## src/rtl/spi_frame_pkg.sv

```systemverilog
// Shared types and constants for the SPI frame decoder.
package spi_frame_pkg;

   typedef enum logic [1:0] {
      CMD,
      WR_DATA,
      RD_DATA,
      DRAIN
   } state_t;

   localparam int unsigned CMD_WRITE_BIT = 7;
   localparam logic [7:0]  TX_FILL       = 8'hFF;
   localparam int unsigned ADDR_BITS     = 7;

   function automatic int unsigned clog2(input int unsigned value);
      int unsigned r;
      for (r = 0; (64'd1 << r) < 64'(value); r++) begin
      end
      return r;
   endfunction

endpackage

```

## src/rtl/spi_frame_decoder.sv

```systemverilog
// Decodes command|address|data SPI frames into single-cycle register bus
// writes and reads, and returns status / read data to the SPI secondary.
module spi_frame_decoder
   import spi_frame_pkg::*;
#(
   parameter int unsigned DATA_BYTES = 4
) (
   input  logic                      clk,
   input  logic                      rst,
   input  logic                      frame_active,
   input  logic                      byte_valid,
   input  logic [7:0]                rx_byte,
   output logic [7:0]                tx_byte,
   input  logic [7:0]                status_in,
   output logic                      reg_wr_en,
   output logic                      reg_rd_en,
   output logic [ADDR_BITS-1:0]      reg_addr,
   output logic [8*DATA_BYTES-1:0]   reg_wdata,
   input  logic [8*DATA_BYTES-1:0]   reg_rdata,
   output logic                      frame_err
);

   localparam int unsigned W     = 8 * DATA_BYTES;
   localparam int unsigned CNT_W = clog2(DATA_BYTES) + 1;
   localparam logic [CNT_W-1:0] LAST_CNT = CNT_W'(DATA_BYTES - 1);

   state_t           state, state_post, next_state;
   logic [CNT_W-1:0] byte_cnt;
   logic [W-1:0]     tx_shift;
   logic             frame_active_q;
   logic             started;
   logic             rd_load;
   logic             accept;
   logic             wr_done, rd_start, wr_shift, rd_shift, err_now;

   // A byte arriving on the cycle chip-select drops is still processed.
   assign accept = byte_valid && (frame_active || frame_active_q);

   always_ff @(posedge clk or posedge rst) begin
      if (rst) state <= CMD;
      else     state <= next_state;
   end

   always_comb begin
      state_post = state;
      wr_done    = 1'b0;
      rd_start   = 1'b0;
      wr_shift   = 1'b0;
      rd_shift   = 1'b0;
      if (accept) begin
         case (state)
            CMD: begin
               state_post = rx_byte[CMD_WRITE_BIT] ? WR_DATA : RD_DATA;
               rd_start   = !rx_byte[CMD_WRITE_BIT];
            end
            WR_DATA: begin
               wr_shift = 1'b1;
               if (byte_cnt == LAST_CNT) begin
                  wr_done    = 1'b1;
                  state_post = DRAIN;
               end
            end
            RD_DATA: begin
               rd_shift = 1'b1;
               if (byte_cnt == LAST_CNT) state_post = DRAIN;
            end
            DRAIN: state_post = DRAIN;
         endcase
      end
      next_state = frame_active ? state_post : CMD;
      err_now    = !frame_active && (state == WR_DATA || state == RD_DATA)
                   && (state_post != DRAIN);
   end

   always_comb begin
      tx_byte = TX_FILL;
      case (state)
         CMD:     if (started) tx_byte = status_in;
         RD_DATA: tx_byte = tx_shift[W-1 -: 8];
         default: tx_byte = TX_FILL;
      endcase
   end

   always_ff @(posedge clk or posedge rst) begin
      if (rst) begin
         byte_cnt       <= '0;
         tx_shift       <= '0;
         frame_active_q <= 1'b0;
         started        <= 1'b0;
         rd_load        <= 1'b0;
         reg_wr_en      <= 1'b0;
         reg_rd_en      <= 1'b0;
         frame_err      <= 1'b0;
         reg_addr       <= '0;
         reg_wdata      <= '0;
      end else begin
         frame_active_q <= frame_active;
         started        <= 1'b1;
         reg_wr_en      <= wr_done;
         reg_rd_en      <= rd_start;
         rd_load        <= reg_rd_en;
         frame_err      <= err_now;
         if (accept && state == CMD) begin
            reg_addr <= rx_byte[ADDR_BITS-1:0];
            byte_cnt <= '0;
         end
         if (rd_load && state == RD_DATA) tx_shift <= reg_rdata;
         if (wr_shift) begin
            reg_wdata <= W'({reg_wdata, rx_byte});
            byte_cnt  <= byte_cnt + CNT_W'(1);
         end
         if (rd_shift) begin
            tx_shift <= tx_shift << 8;
            byte_cnt <= byte_cnt + CNT_W'(1);
         end
         if (!frame_active) begin
            byte_cnt <= '0;
            tx_shift <= '0;
         end
      end
   end

endmodule

```

## config.mk

```make
export PLATFORM = asap7
export DESIGN_NAME = spi_frame_decoder
export DESIGN_NICKNAME = d
export VERILOG_FILES = /design/src/rtl/spi_frame_pkg.sv /design/src/rtl/spi_frame_decoder.sv
export SDC_FILE = /design/constraint.sdc
export NUM_CORES = 1
export LEC_CHECK = 0
export BUFFER_PORTS_ARGS = -buffer_cell BUFx2_ASAP7_75t_R
export CAP_MARGIN = 20
export CELL_PAD_IN_SITES_DETAIL_PLACEMENT = 1
export CELL_PAD_IN_SITES_GLOBAL_PLACEMENT = 1
export CORE_MARGIN = 1.2
export CORE_UTILIZATION = 35
export CORNER = TC
export DETAILED_ROUTE_END_ITERATION = 6
export PLACE_DENSITY_LB_ADDON = 0.1
export SETUP_SLACK_MARGIN = 30.0
export SYNTH_ARGS = -nofsm -noshare
export SYNTH_HDL_FRONTEND = slang
export SYNTH_SLANG_ARGS = --single-unit
export TNS_END_PERCENT = 5
```

## constraint.sdc

```tcl
# times in ps, capacitances in fF
create_clock -name clk -period 670 [get_ports clk]
set_clock_uncertainty 10 [all_clocks]
set_input_delay 134 -clock clk [delete_from_list [all_inputs] [get_ports clk]]
set_output_delay 134 -clock clk [all_outputs]
set_load 5 [all_outputs]
```

==> reports/metrics.cfg, run 1 <==
[status]
status=complete, no violations

[synthesis]
synth-xor-area-share_pct=0.266
ys_seq_area_share_pct=51.5
synth_warnings=1
yosys-top-cells-area=DFFASRHQNx1 51%, OA21x2 6.9%, INVx1 6.4%
syn_inst=414
syn_avg_cell_area_um2=0.146
netlist_area_um2=60.4
synthAdderAreaFrac_pct=0.217
synth_top_area_cell=DFFASRHQNx1
synth_cell_type_count=31
synth_most_common_cell=INVx1
ys.flop_type=DFFASRHQNx1
ys_ff_latch=82
yosys.area_share.simple_pct=12.2
synth_common_cells=88 x INVx1, 82 x DFFASRHQNx1, 41 x OA21x2
async_flop_share_pct=100
synth_comb_area_leader=compound AO/OA/AOI/OAI gates
synth_top_area_share_pct=51.5
synth_compound_area_share_pct=23.9

[final_layout]
post-route-util_pct=43.1
area_delta_synth_final_pct=21.0
diodes=0
layout.nets=630
drive_gt1_share_pct=35.2

[routing]
drt_first_pass_iters=4
vias=4237
drt_iter0_markers=117
post_drt_wl_per_cell_um=1.93
drt-vias-per-instance=6.25
drc=0
postRouteAntennaNets=0
wirelength_um=1310

[clocking]
cts-resized-gates=0
clock_latency_ps=63
cts_tree=done
cts_htree_levels=3
post-cts-setup-buffers=0
clk_pin_slew_worst_paths_ps=24
cts_made_buffers=9
clockBufferDepth=2
cts-root-buf=BUFx4
clkSinkCount=82
cts_hold_buf=0

[sta]
tns_ps=0
setup_viol=0
fin_crit_sh_pct=66.8
fmax_mhz=2230
finalHoldViolCount=0
grt_setup_unrepaired=no
slew_headroom_pct=29.1
tightest_slew_ps=227
hold_ws_ps=37.0
min_period_ps=448
slew_viol_final=0

[global_route]
grt_pass1_vias=4095
grt_pass1_wl_um=2070
grt_max_degree=55
track_usage_pct=6.68
grt-ovfl-total=0

[placement]
portBuffers=101
dp_hpwl_um=924
place_congestion=0.535

[die]
core-area_um2=169
ios=102
initial_utilization_pct=35.6
core.rowCount=48
die_h_um=15.5
dieArea_um2=241
dieWidth_um=15.5

[critical_path]
required_ps=526
worstPathArrival_ps=304
path_buf_inv=1
cp_cell_sequence=NAND2x1 > NOR2x1 > AOI22x1 > BUFx2
cp_max_fo=8
critPathSlowestCell=DFFASRHQNx1
cp-start-kind=flop
critPathCaptureType=output port
cpPeakStageDelay_ps=93
crit_type=flop to output port
cp_top_family=flip-flops

[power]
p_leak_nw=47.1
ir_drop_mv=1.32
fin_total_pwr_w=0.000454
p_per_area_nw_per_um2=6210

[job]
cap_violations=0

[worst_hold_path]
hp-class=flop to flop

## registers in the layout (all words and copies together), names as in the netlist, 2 cells and up
register,flops
state,2
reg_addr,7
reg_wdata,32
tx_shift,32
byte_cnt,3
## report_power, final
part           leakage, nW  total [W]  internal, W  switching, W
clock network         2.14  0.0000921    0.0000451     0.0000470
registers             13.6   0.000165     0.000155     0.0000104
logic                 31.4   0.000197    0.0000797      0.000117
## per-layer routing
layer,track usage (%),wire (µm)
M4,2.24,90
M3,12.2,586
M2,15.6,567
M5,2.92,66
M7,0,0
M6,0,0
## path summary, 6_finish.rpt
| path | start | endpoint | slack (ps) | cells past startpoint |
|---|---|---|---|---|
| setup / recovery | state[1]$_DFF_PP0_ | tx_byte[0] | 222 | 4 |
| hold / removal | reg_rd_en$_DFF_PP0_ | rd_load$_DFF_PP0_ | 37 | 1 |
| setup reg to reg | state[0]$_DFF_PP0_ | reg_wdata[6]$_DFFE_PP0P_ | 271 | 4 |
| hold reg to reg | reg_rd_en$_DFF_PP0_ | rd_load$_DFF_PP0_ | 37 | 1 |
| max in group asynchronous | rst | tx_shift[31]$_DFFE_PP0P_ | 411 | 3 |
| min in group asynchronous | rst | reg_addr[6]$_DFFE_PP0P_ | 96 | 2 |
## kinds of logic after synthesis
kind of cell             count (synthesis)
AO/OA/AOI/OAI                          126
AND/OR/NAND/NOR                         79
XOR/XNOR                                 1
adder cells (fa/ha/maj)                  1
flip-flops                              82
other                                    1
buffers and inverters                  124
## cells in the final DEF (no fill, tap or decap)
| cell type | netlist | routed |
|---|---|---|
| AOI211x1 | 1 | 1 |
| OA211x2 | 12 | 12 |
| AND2x2 | 3 | 3 |
| DFFASRHQNx1 | 82 | 82 |
| INVx3 | 1 | 2 |
| XNOR2x2 | 1 | 1 |
| NOR2x1 | 3 | 3 |
| AND4x1 | 24 | 24 |
| NAND2x1 | 20 | 20 |
| INVx1 | 88 | 87 |
| OA21x2 | 41 | 41 |
| NOR2x2 | 1 | 1 |
| AND3x2 | 1 | 1 |
| AND2x4 | 1 | 1 |
| AND3x1 | 25 | 25 |
| BUFx4 | 0 | 9 |
| BUFx10 | 0 | 2 |
| INVx2 | 1 | 2 |
| TIEHIx1 | 1 | 83 |
| BUFx3 | 6 | 3 |
| AO221x1 | 4 | 4 |
| AOI22x1 | 8 | 8 |
| AO221x2 | 20 | 20 |
| BUFx8 | 0 | 1 |
| INVx4 | 1 | 1 |
| AO32x1 | 1 | 1 |
| OR3x1 | 1 | 1 |
| AOI21x1 | 2 | 2 |
| BUFx2 | 19 | 103 |
| MAJx2 | 1 | 1 |
| AO21x1 | 36 | 36 |
| AO211x2 | 1 | 1 |
## area by class of cell
cell class	instances	area, µm²
fillers	1092	96.3
flip-flops and latches	82	31.1
multi-input cells	207	22.1
repair buffers	104	7.63
inverters	91	4.08
tie cells	83	3.63
well taps	96	2.80
clock buffers	14	1.65
clock inverters	1	0.0729
## stage by stage
stage / worst slack, ps / instances / area, µm²
2_1_floorplan: 312 / 496 / 64.0
3_3_place_gp: 177 / 663 / 71.4
3_5_place_dp: 170 / 663 / 71.4
4_1_cts: 220 / 678 / 73.1
5_1_grt: 207 / 678 / 73.1
6_report: 222 / 678 / 73.1
No activity file was read; power rests on OpenSTA's default activity.
==> inputs of run 2 (changes only) <==
Clock period 670 ps to 380 ps, I/O delays scaled along.
==> run 2 against run 1 <==
  * Final cell count grew 2.2%
  * Clock-buffer cell count is the same
  * Register-to-register slack lost 210 ps
  * Flip-flop and latch count is the same
  * Cell area grew 2.3%
  * Sequential power grew 76%
  * Sequential share of layout area shrank 0.95 points
  * Total power grew 77%
  * First-iteration DRC count grew 6.0%
  * Non-clock buffer count grew 14
  * Largest power group unchanged
==> reports/metrics.cfg, run 2 (synthesized netlist as in run 1, its figures left out) <==
[sta]
finalHoldViolCount=0  ; unchanged
slew_headroom_pct=51.1  ; was 29.1%
fmax_mhz=2940
slew_viol_final=0  ; unchanged
tightest_slew_ps=156  ; was 227 ps
hold_ws_ps=15.6  ; was 37.0 ps
fin_crit_sh_pct=89.6
min_period_ps=341
grt_setup_unrepaired=yes  ; was no
tns_ps=0  ; unchanged
setup_viol=0  ; unchanged

[critical_path]
r2r-start=state[0]$_DFF_PP0_  ; unchanged
crit_type=flop to output port  ; unchanged
crit_start=state[1]$_DFF_PP0_  ; unchanged
r2r_cells=8  ; was 4
cp-start-kind=flop  ; unchanged
cp_max_fo=10  ; was 8
timing.critical_path.to=tx_byte[4]  ; was tx_byte[0]
critPathCaptureType=output port  ; unchanged
reg2reg_setup_slack_ps=60  ; was 271 ps
worstPathArrival_ps=255  ; was 304 ps
worst_r2r_endpoint=reg_wdata[3]$_DFFE_PP0P_  ; was reg_wdata[6]$_DFFE_PP0P_
required_ps=294  ; was 526 ps

[clocking]
clock_latency_ps=63  ; about the same
cts_tree=done  ; unchanged
cts_made_buffers=9  ; unchanged
cts_hold_buf=0  ; unchanged
clk_pin_slew_worst_paths_ps=24  ; about the same
clockBufferDepth=2  ; unchanged
clkSinkCount=82  ; unchanged
cts-root-buf=BUFx4  ; unchanged
cts_htree_levels=3  ; unchanged

[global_route]
track_usage_pct=7.02  ; was 6.68%
grt-ovfl-total=0  ; unchanged
grt_pass1_wl_um=2190  ; was 2070 µm
grt_pass1_vias=4240  ; was 4095
grt_max_degree=55  ; unchanged

[worst_hold_path]
hp-start=rx_byte[7]  ; was reg_rd_en$_DFF_PP0_
hp-class=input pin to flop  ; was flop to flop

[final_layout]
layout_common_cells=101 x BUFx2, 87 x INVx1, 83 x TIEHIx1  ; was 103 x BUFx2, 87 x INVx1, 83 x TIEHIx1
fillers=1127  ; was 1092
drive_gt1_share_pct=37.0  ; was 35.2%
seqCellArea_um2=31.1  ; unchanged
diodes=0  ; unchanged
layout.nets=645  ; was 630
multiInputGateArea_um2=22.4  ; was 22.1 µm²
mostFrequentLayoutCell=BUFx2  ; unchanged
area_delta_synth_final_pct=23.8  ; was 21.0%
top_regs=reg_wdata: 32 flops, tx_shift: 32 flops, reg_addr: 7 flops  ; unchanged

[power]
seqPwrFrac_pct=36.1  ; was 36.4%
pwr-share-clk_pct=20.1  ; was 20.3%
p_per_area_nw_per_um2=10800  ; was 6210 nW/µm²
ir_drop_mv=2.82  ; was 1.32 mV
pwr-share-comb_pct=43.8  ; was 43.3%
p_leak_nw=50.1  ; was 47.1 nW
netSwitchingFraction_pct=38.2  ; was 38.4%
p_sw_w=0.000307  ; was 0.000174 W
p_int_w=0.000498  ; was 0.000280 W

[routing]
vias=4367  ; was 4237
wl_m2_um=574  ; was 567 µm
drt-vias-per-instance=6.30  ; was 6.25
wl_m4_um=102  ; was 90 µm
postRouteAntennaNets=0  ; unchanged
wirelength_um=1360  ; was 1310 µm
drt_first_pass_iters=4  ; unchanged
drt_iter0_markers=124  ; was 117
m3_length_um=616  ; was 586 µm
post_drt_wl_per_cell_um=1.96  ; was 1.93 µm
drc=0  ; unchanged

[die]
dieArea_um2=241  ; unchanged
ios=102  ; unchanged
dieWidth_um=15.5  ; unchanged
die_h_um=15.5  ; unchanged
core.rowCount=48  ; unchanged
initial_utilization_pct=35.6  ; unchanged
core-area_um2=169  ; unchanged

[placement]
dp_hpwl_um=944  ; was 924 µm
place_congestion=0.524  ; was 0.535
portBuffers=101  ; unchanged

[status]
status=complete, no violations  ; unchanged

[job]
cap_violations=0  ; unchanged

## run 2: cell types whose count changed in the layout (fill, tap and decap cells not counted)
cell and change:
BUFx3 +14, BUFx10 +1, BUFx6f +1, AND2x6 +1
BUFx2 -2, NOR2x1 -1, NOR2x2 +1
## run 2: worst max-delay path: stages, from the launching register on
cell	delay (ps)
DFFASRHQNx1	72
BUFx3	30
INVx4	11
AND2x6	32
AOI22x1	13
BUFx2	30
## run 2: stage by stage
step | instances | utilization (%) | area [µm²] | setup WS [ps] | power (W)
2_1_floorplan | 496 | - | 64.0 | 79.6 | 0.000565
3_3_place_gp | 668 | 42.5 | 72.0 | 72.1 | 0.000648
3_5_place_dp | 668 | 42.5 | 72.0 | 64.7 | 0.000650
4_1_cts | 692 | 44.1 | 74.6 | 36.9 | 0.000815
5_1_grt | 693 | 44.1 | 74.7 | 27.7 | 0.000840
6_report | 693 | 44.1 | 74.7 | 39.5 | 0.000806
## run 2: worst min-delay path by stage
| stage | cells past startpoint | slack [ps] | end |
|---|---|---|---|
| 3_3_place_gp | 1 | 39 | rd_load$_DFF_PP0_ |
| 4_1_cts | 2 | 14 | reg_rd_en$_DFF_PP0_ |
| 2_1_floorplan | 1 | 54 | rd_load$_DFF_PP0_ |
| 6_report | 2 | 16 | reg_rd_en$_DFF_PP0_ |
| 3_5_place_dp | 1 | 39 | rd_load$_DFF_PP0_ |
| 5_1_grt | 2 | 12 | reg_rd_en$_DFF_PP0_ |
## run 2: power by group through the flow
| stage | clock, W | sequential, W | combinational [W] |
|---|---|---|---|
| 2_1_floorplan | 0 | 0.000296 | 0.000269 |
| 3_3_place_gp | 0 | 0.000298 | 0.000350 |
| 3_5_place_dp | 0 | 0.000298 | 0.000352 |
| 4_1_cts | 0.000166 | 0.000291 | 0.000357 |
| 5_1_grt | 0.000175 | 0.000294 | 0.000371 |
| 6_report | 0.000162 | 0.000291 | 0.000353 |
## run 2: cell type report
| cell class | count | share of cell area, % |
|---|---|---|
| tie | 83 | 4.86 |
| sequential | 82 | 41.6 |
| clock inverter | 1 | 0.0975 |
| timing repair buffer | 118 | 12.1 |
| inverter | 91 | 5.46 |
| tap | 96 | 3.75 |
| clock buffer | 14 | 2.20 |
| multi-input combinational | 208 | 29.9 |
## run 2: repair_timing
| item | in CTS | in global routing |
|---|---|---|
| resized for setup | 2 | 2 |
| setup endpoints to repair | 8 | 8 |
| hold endpoints to repair | 0 | 0 |
| pin swaps | 1 | 2 |
| setup buffers | 8 | 1 |
| gates cloned | 1 | 0 |
## run 2: metal layers
layer | global-route usage (%) | vias up | share of wire, %
M1 | - | 1669 | -
M2 | 16.4 | 2426 | 42
M3 | 13.1 | 206 | 45
M4 | 2.21 | 66 | 7.5
M5 | 2.82 | 0 | 4.7
M6 | 0 | 0 | 0
M7 | 0 | - | 0
==> inputs of run 3 (changes only) <==
Settings changed: CELL_PAD_IN_SITES_DETAIL_PLACEMENT 1 to 0, CELL_PAD_IN_SITES_GLOBAL_PLACEMENT 1 to 2, CORE_UTILIZATION 35 to 33.
==> run 3 against run 2 <==
  * Final cell count rose by 0.29%
  * First-iteration DRC count rose by 7.3%
  * Hold slack gained 0.87 ps
  * Clock-buffer cell count down 1
  * Critical path type unchanged
==> reports/metrics.cfg, run 3 (synthesized netlist as in run 1, its figures left out) <==
[routing]
drt-vias-per-instance=6.36  ; was 6.30
postRouteAntennaNets=0  ; unchanged
drc=0  ; unchanged
post_drt_wl_per_cell_um=1.97  ; was 1.96 µm
vias=4417  ; was 4367
drt_iter0_markers=133  ; was 124
wirelength_um=1370  ; was 1360 µm
drt_first_pass_iters=4  ; unchanged

[placement]
dp_hpwl_um=921  ; was 944 µm
portBuffers=101  ; unchanged
dp_slack_ps=66.5  ; was 64.7 ps
place_congestion=0.538  ; was 0.524

[job]
cap_violations=0  ; unchanged

[clocking]
clkSinkCount=82  ; unchanged
clockBufferDepth=2  ; unchanged
cts-root-buf=BUFx4  ; unchanged
cts_tree=done  ; unchanged
clock_latency_ps=64  ; was 63 ps
cts_htree_levels=3  ; unchanged
cts_made_buffers=9  ; unchanged
clk_pin_slew_worst_paths_ps=26  ; was 24 ps

[critical_path]
cp_cell_sequence=BUFx3 > INVx4 > AND2x6 > AOI22x1 > BUFx3  ; was BUFx3 > INVx4 > AND2x6 > AOI22x1 > BUFx2
path_buf_inv=3  ; unchanged
worstPathArrival_ps=250  ; was 255 ps
r2r_cells=7  ; was 8
cp_max_fo=6  ; was 10
cpPeakStageDelay_ps=72  ; about the same
worst_r2r_endpoint=reg_wdata[31]$_DFFE_PP0P_  ; was reg_wdata[3]$_DFFE_PP0P_
cp_common_cell=BUFx3
required_ps=294  ; about the same
critPathCaptureType=output port  ; unchanged
cp-start-kind=flop  ; unchanged
reg2reg_setup_slack_ps=68  ; was 60 ps
cp_top_family=flip-flops  ; unchanged
crit_type=flop to output port  ; unchanged
critPathSlowestCell=DFFASRHQNx1  ; unchanged
r2r-start=state[0]$_DFF_PP0_  ; unchanged

[worst_hold_path]
min_to=reg_rd_en$_DFF_PP0_  ; unchanged
hp-class=input pin to flop  ; unchanged
hp-start=rx_byte[7]  ; unchanged
holdPathStages=2  ; unchanged

[final_layout]
top_regs=reg_wdata: 32 flops, tx_shift: 32 flops, reg_addr: 7 flops  ; unchanged
diodes=0  ; unchanged
area_delta_synth_final_pct=24.1  ; was 23.8%
mostFrequentLayoutCell=BUFx2  ; unchanged
drive_gt1_share_pct=37.0  ; unchanged
post-route-util_pct=42.1  ; was 44.1%
layout.nets=644  ; was 645
fillers=988  ; was 1127
layout_common_cells=94 x BUFx2, 87 x INVx1, 83 x TIEHIx1  ; was 101 x BUFx2, 87 x INVx1, 83 x TIEHIx1

[sta]
finalHoldViolCount=0  ; unchanged
tns_ps=0  ; unchanged
slew_viol_final=0  ; unchanged
min_period_ps=336  ; was 341 ps
tightest_slew_ps=141  ; was 156 ps
setup_viol=0  ; unchanged
fmax_mhz=2980  ; was 2940 MHz
grt_setup_unrepaired=yes  ; unchanged
final_critical_path_setup_slack_ps=44.1  ; was 39.5 ps
fin_crit_sh_pct=88.4  ; was 89.6%
slew_headroom_pct=56.0  ; was 51.1%

[power]
p_leak_nw=50.4  ; was 50.1 nW
ir_drop_mv=2.75  ; was 2.82 mV
p_per_area_nw_per_um2=10800  ; about the same

[global_route]
track_usage_pct=6.68  ; was 7.02%
grt_max_degree=56  ; was 55
grt_pass1_vias=4116  ; was 4240
grt-ovfl-total=0  ; unchanged
grt_pass1_wl_um=2130  ; was 2190 µm

[die]
dieWidth_um=15.9  ; was 15.5 µm
core-area_um2=178  ; was 169 µm²
dieArea_um2=254  ; was 241 µm²
ios=102  ; unchanged
die_h_um=15.9  ; was 15.5 µm
core.rowCount=49  ; was 48
initial_utilization_pct=33.9  ; was 35.6%

[status]
status=complete, no violations  ; unchanged

-- run 3: what timing repair did --
action                                  CTS  global route
setup buffers                             6             1
cloned                                    1             1
endpoints found under the hold margin     0             0
pin swaps                                 0             0
hold buffers                              0             0
endpoints found under the setup margin    8             8
gates resized for setup                   2             8
-- run 3: worst max path at each step --
stage | endpoint | slack (ps) | cells after the start | startpoint
finish | tx_byte[4] | 44 | 5 | state[1]$_DFF_PP0_
floorplan | byte_cnt[0]$_DFFE_PP0P_ | 80 | 1 | rst
global route | tx_byte[4] | 30 | 4 | state[1]$_DFF_PP0_
detailed placement | tx_byte[4] | 66 | 4 | state[1]$_DFF_PP0_
global placement | tx_byte[2] | 72 | 4 | state[1]$_DFF_PP0_
CTS | tx_byte[4] | 35 | 5 | state[1]$_DFF_PP0_
-- run 3: power by group --
| part | internal, W | switching, W | total [W] | leakage [nW] |
|---|---|---|---|---|
| sequential | 0.000273 | 0.0000173 | 0.000290 | 13.6 |
| clock | 0.0000752 | 0.0000891 | 0.000164 | 2.17 |
| combinational | 0.000146 | 0.000208 | 0.000354 | 34.6 |
-- run 3: worst reg2reg max path: cells and delay by family, from the launching register on --
kind / cells / stage delay, ps
buf+inv: 4 / 118
compound gates: 2 / 60
flops: 1 / 68
simple gates: 1 / 40
-- run 3: layout make-up --
type                            count  area (µm²)  share of cell area, %
Multi-Input combinational cell    209        22.5                   30.1
Sequential cell                    82        31.1                   41.5
Tie cell                           83        3.63                   4.85
Clock inverter                      3       0.262                  0.350
Inverter                           91        4.08                   5.45
Tap cell                           98        2.86                   3.81
Timing Repair Buffer              116        8.97                   12.0
Clock buffer                       13        1.52                   2.02
-- run 3: per-stage QoR --
| step | instance area (µm²) | power [W] | cells | hold WS (ps) |
|---|---|---|---|---|
| after floorplan | 64.0 | 0.000565 | 496 | 54.4 |
| after global placement | 72.0 | 0.000648 | 670 | 39.6 |
| after detailed placement | 72.0 | 0.000650 | 670 | 40.4 |
| after CTS | 74.6 | 0.000816 | 693 | 14.1 |
| after global routing | 74.9 | 0.000842 | 695 | 11.7 |
| final | 74.9 | 0.000809 | 695 | 16.5 |
-- run 3: routing by layer --
metal  wire (µm)  global-route usage [%]  vias to the layer above
M1             -                       -                     1669
M2           596                    16.2                     2477
M3           603                    12.1                      206
M4           107                    2.12                       65
M5            61                    2.54                        0
M6             0                       0                        0
M7             0                       0                        -
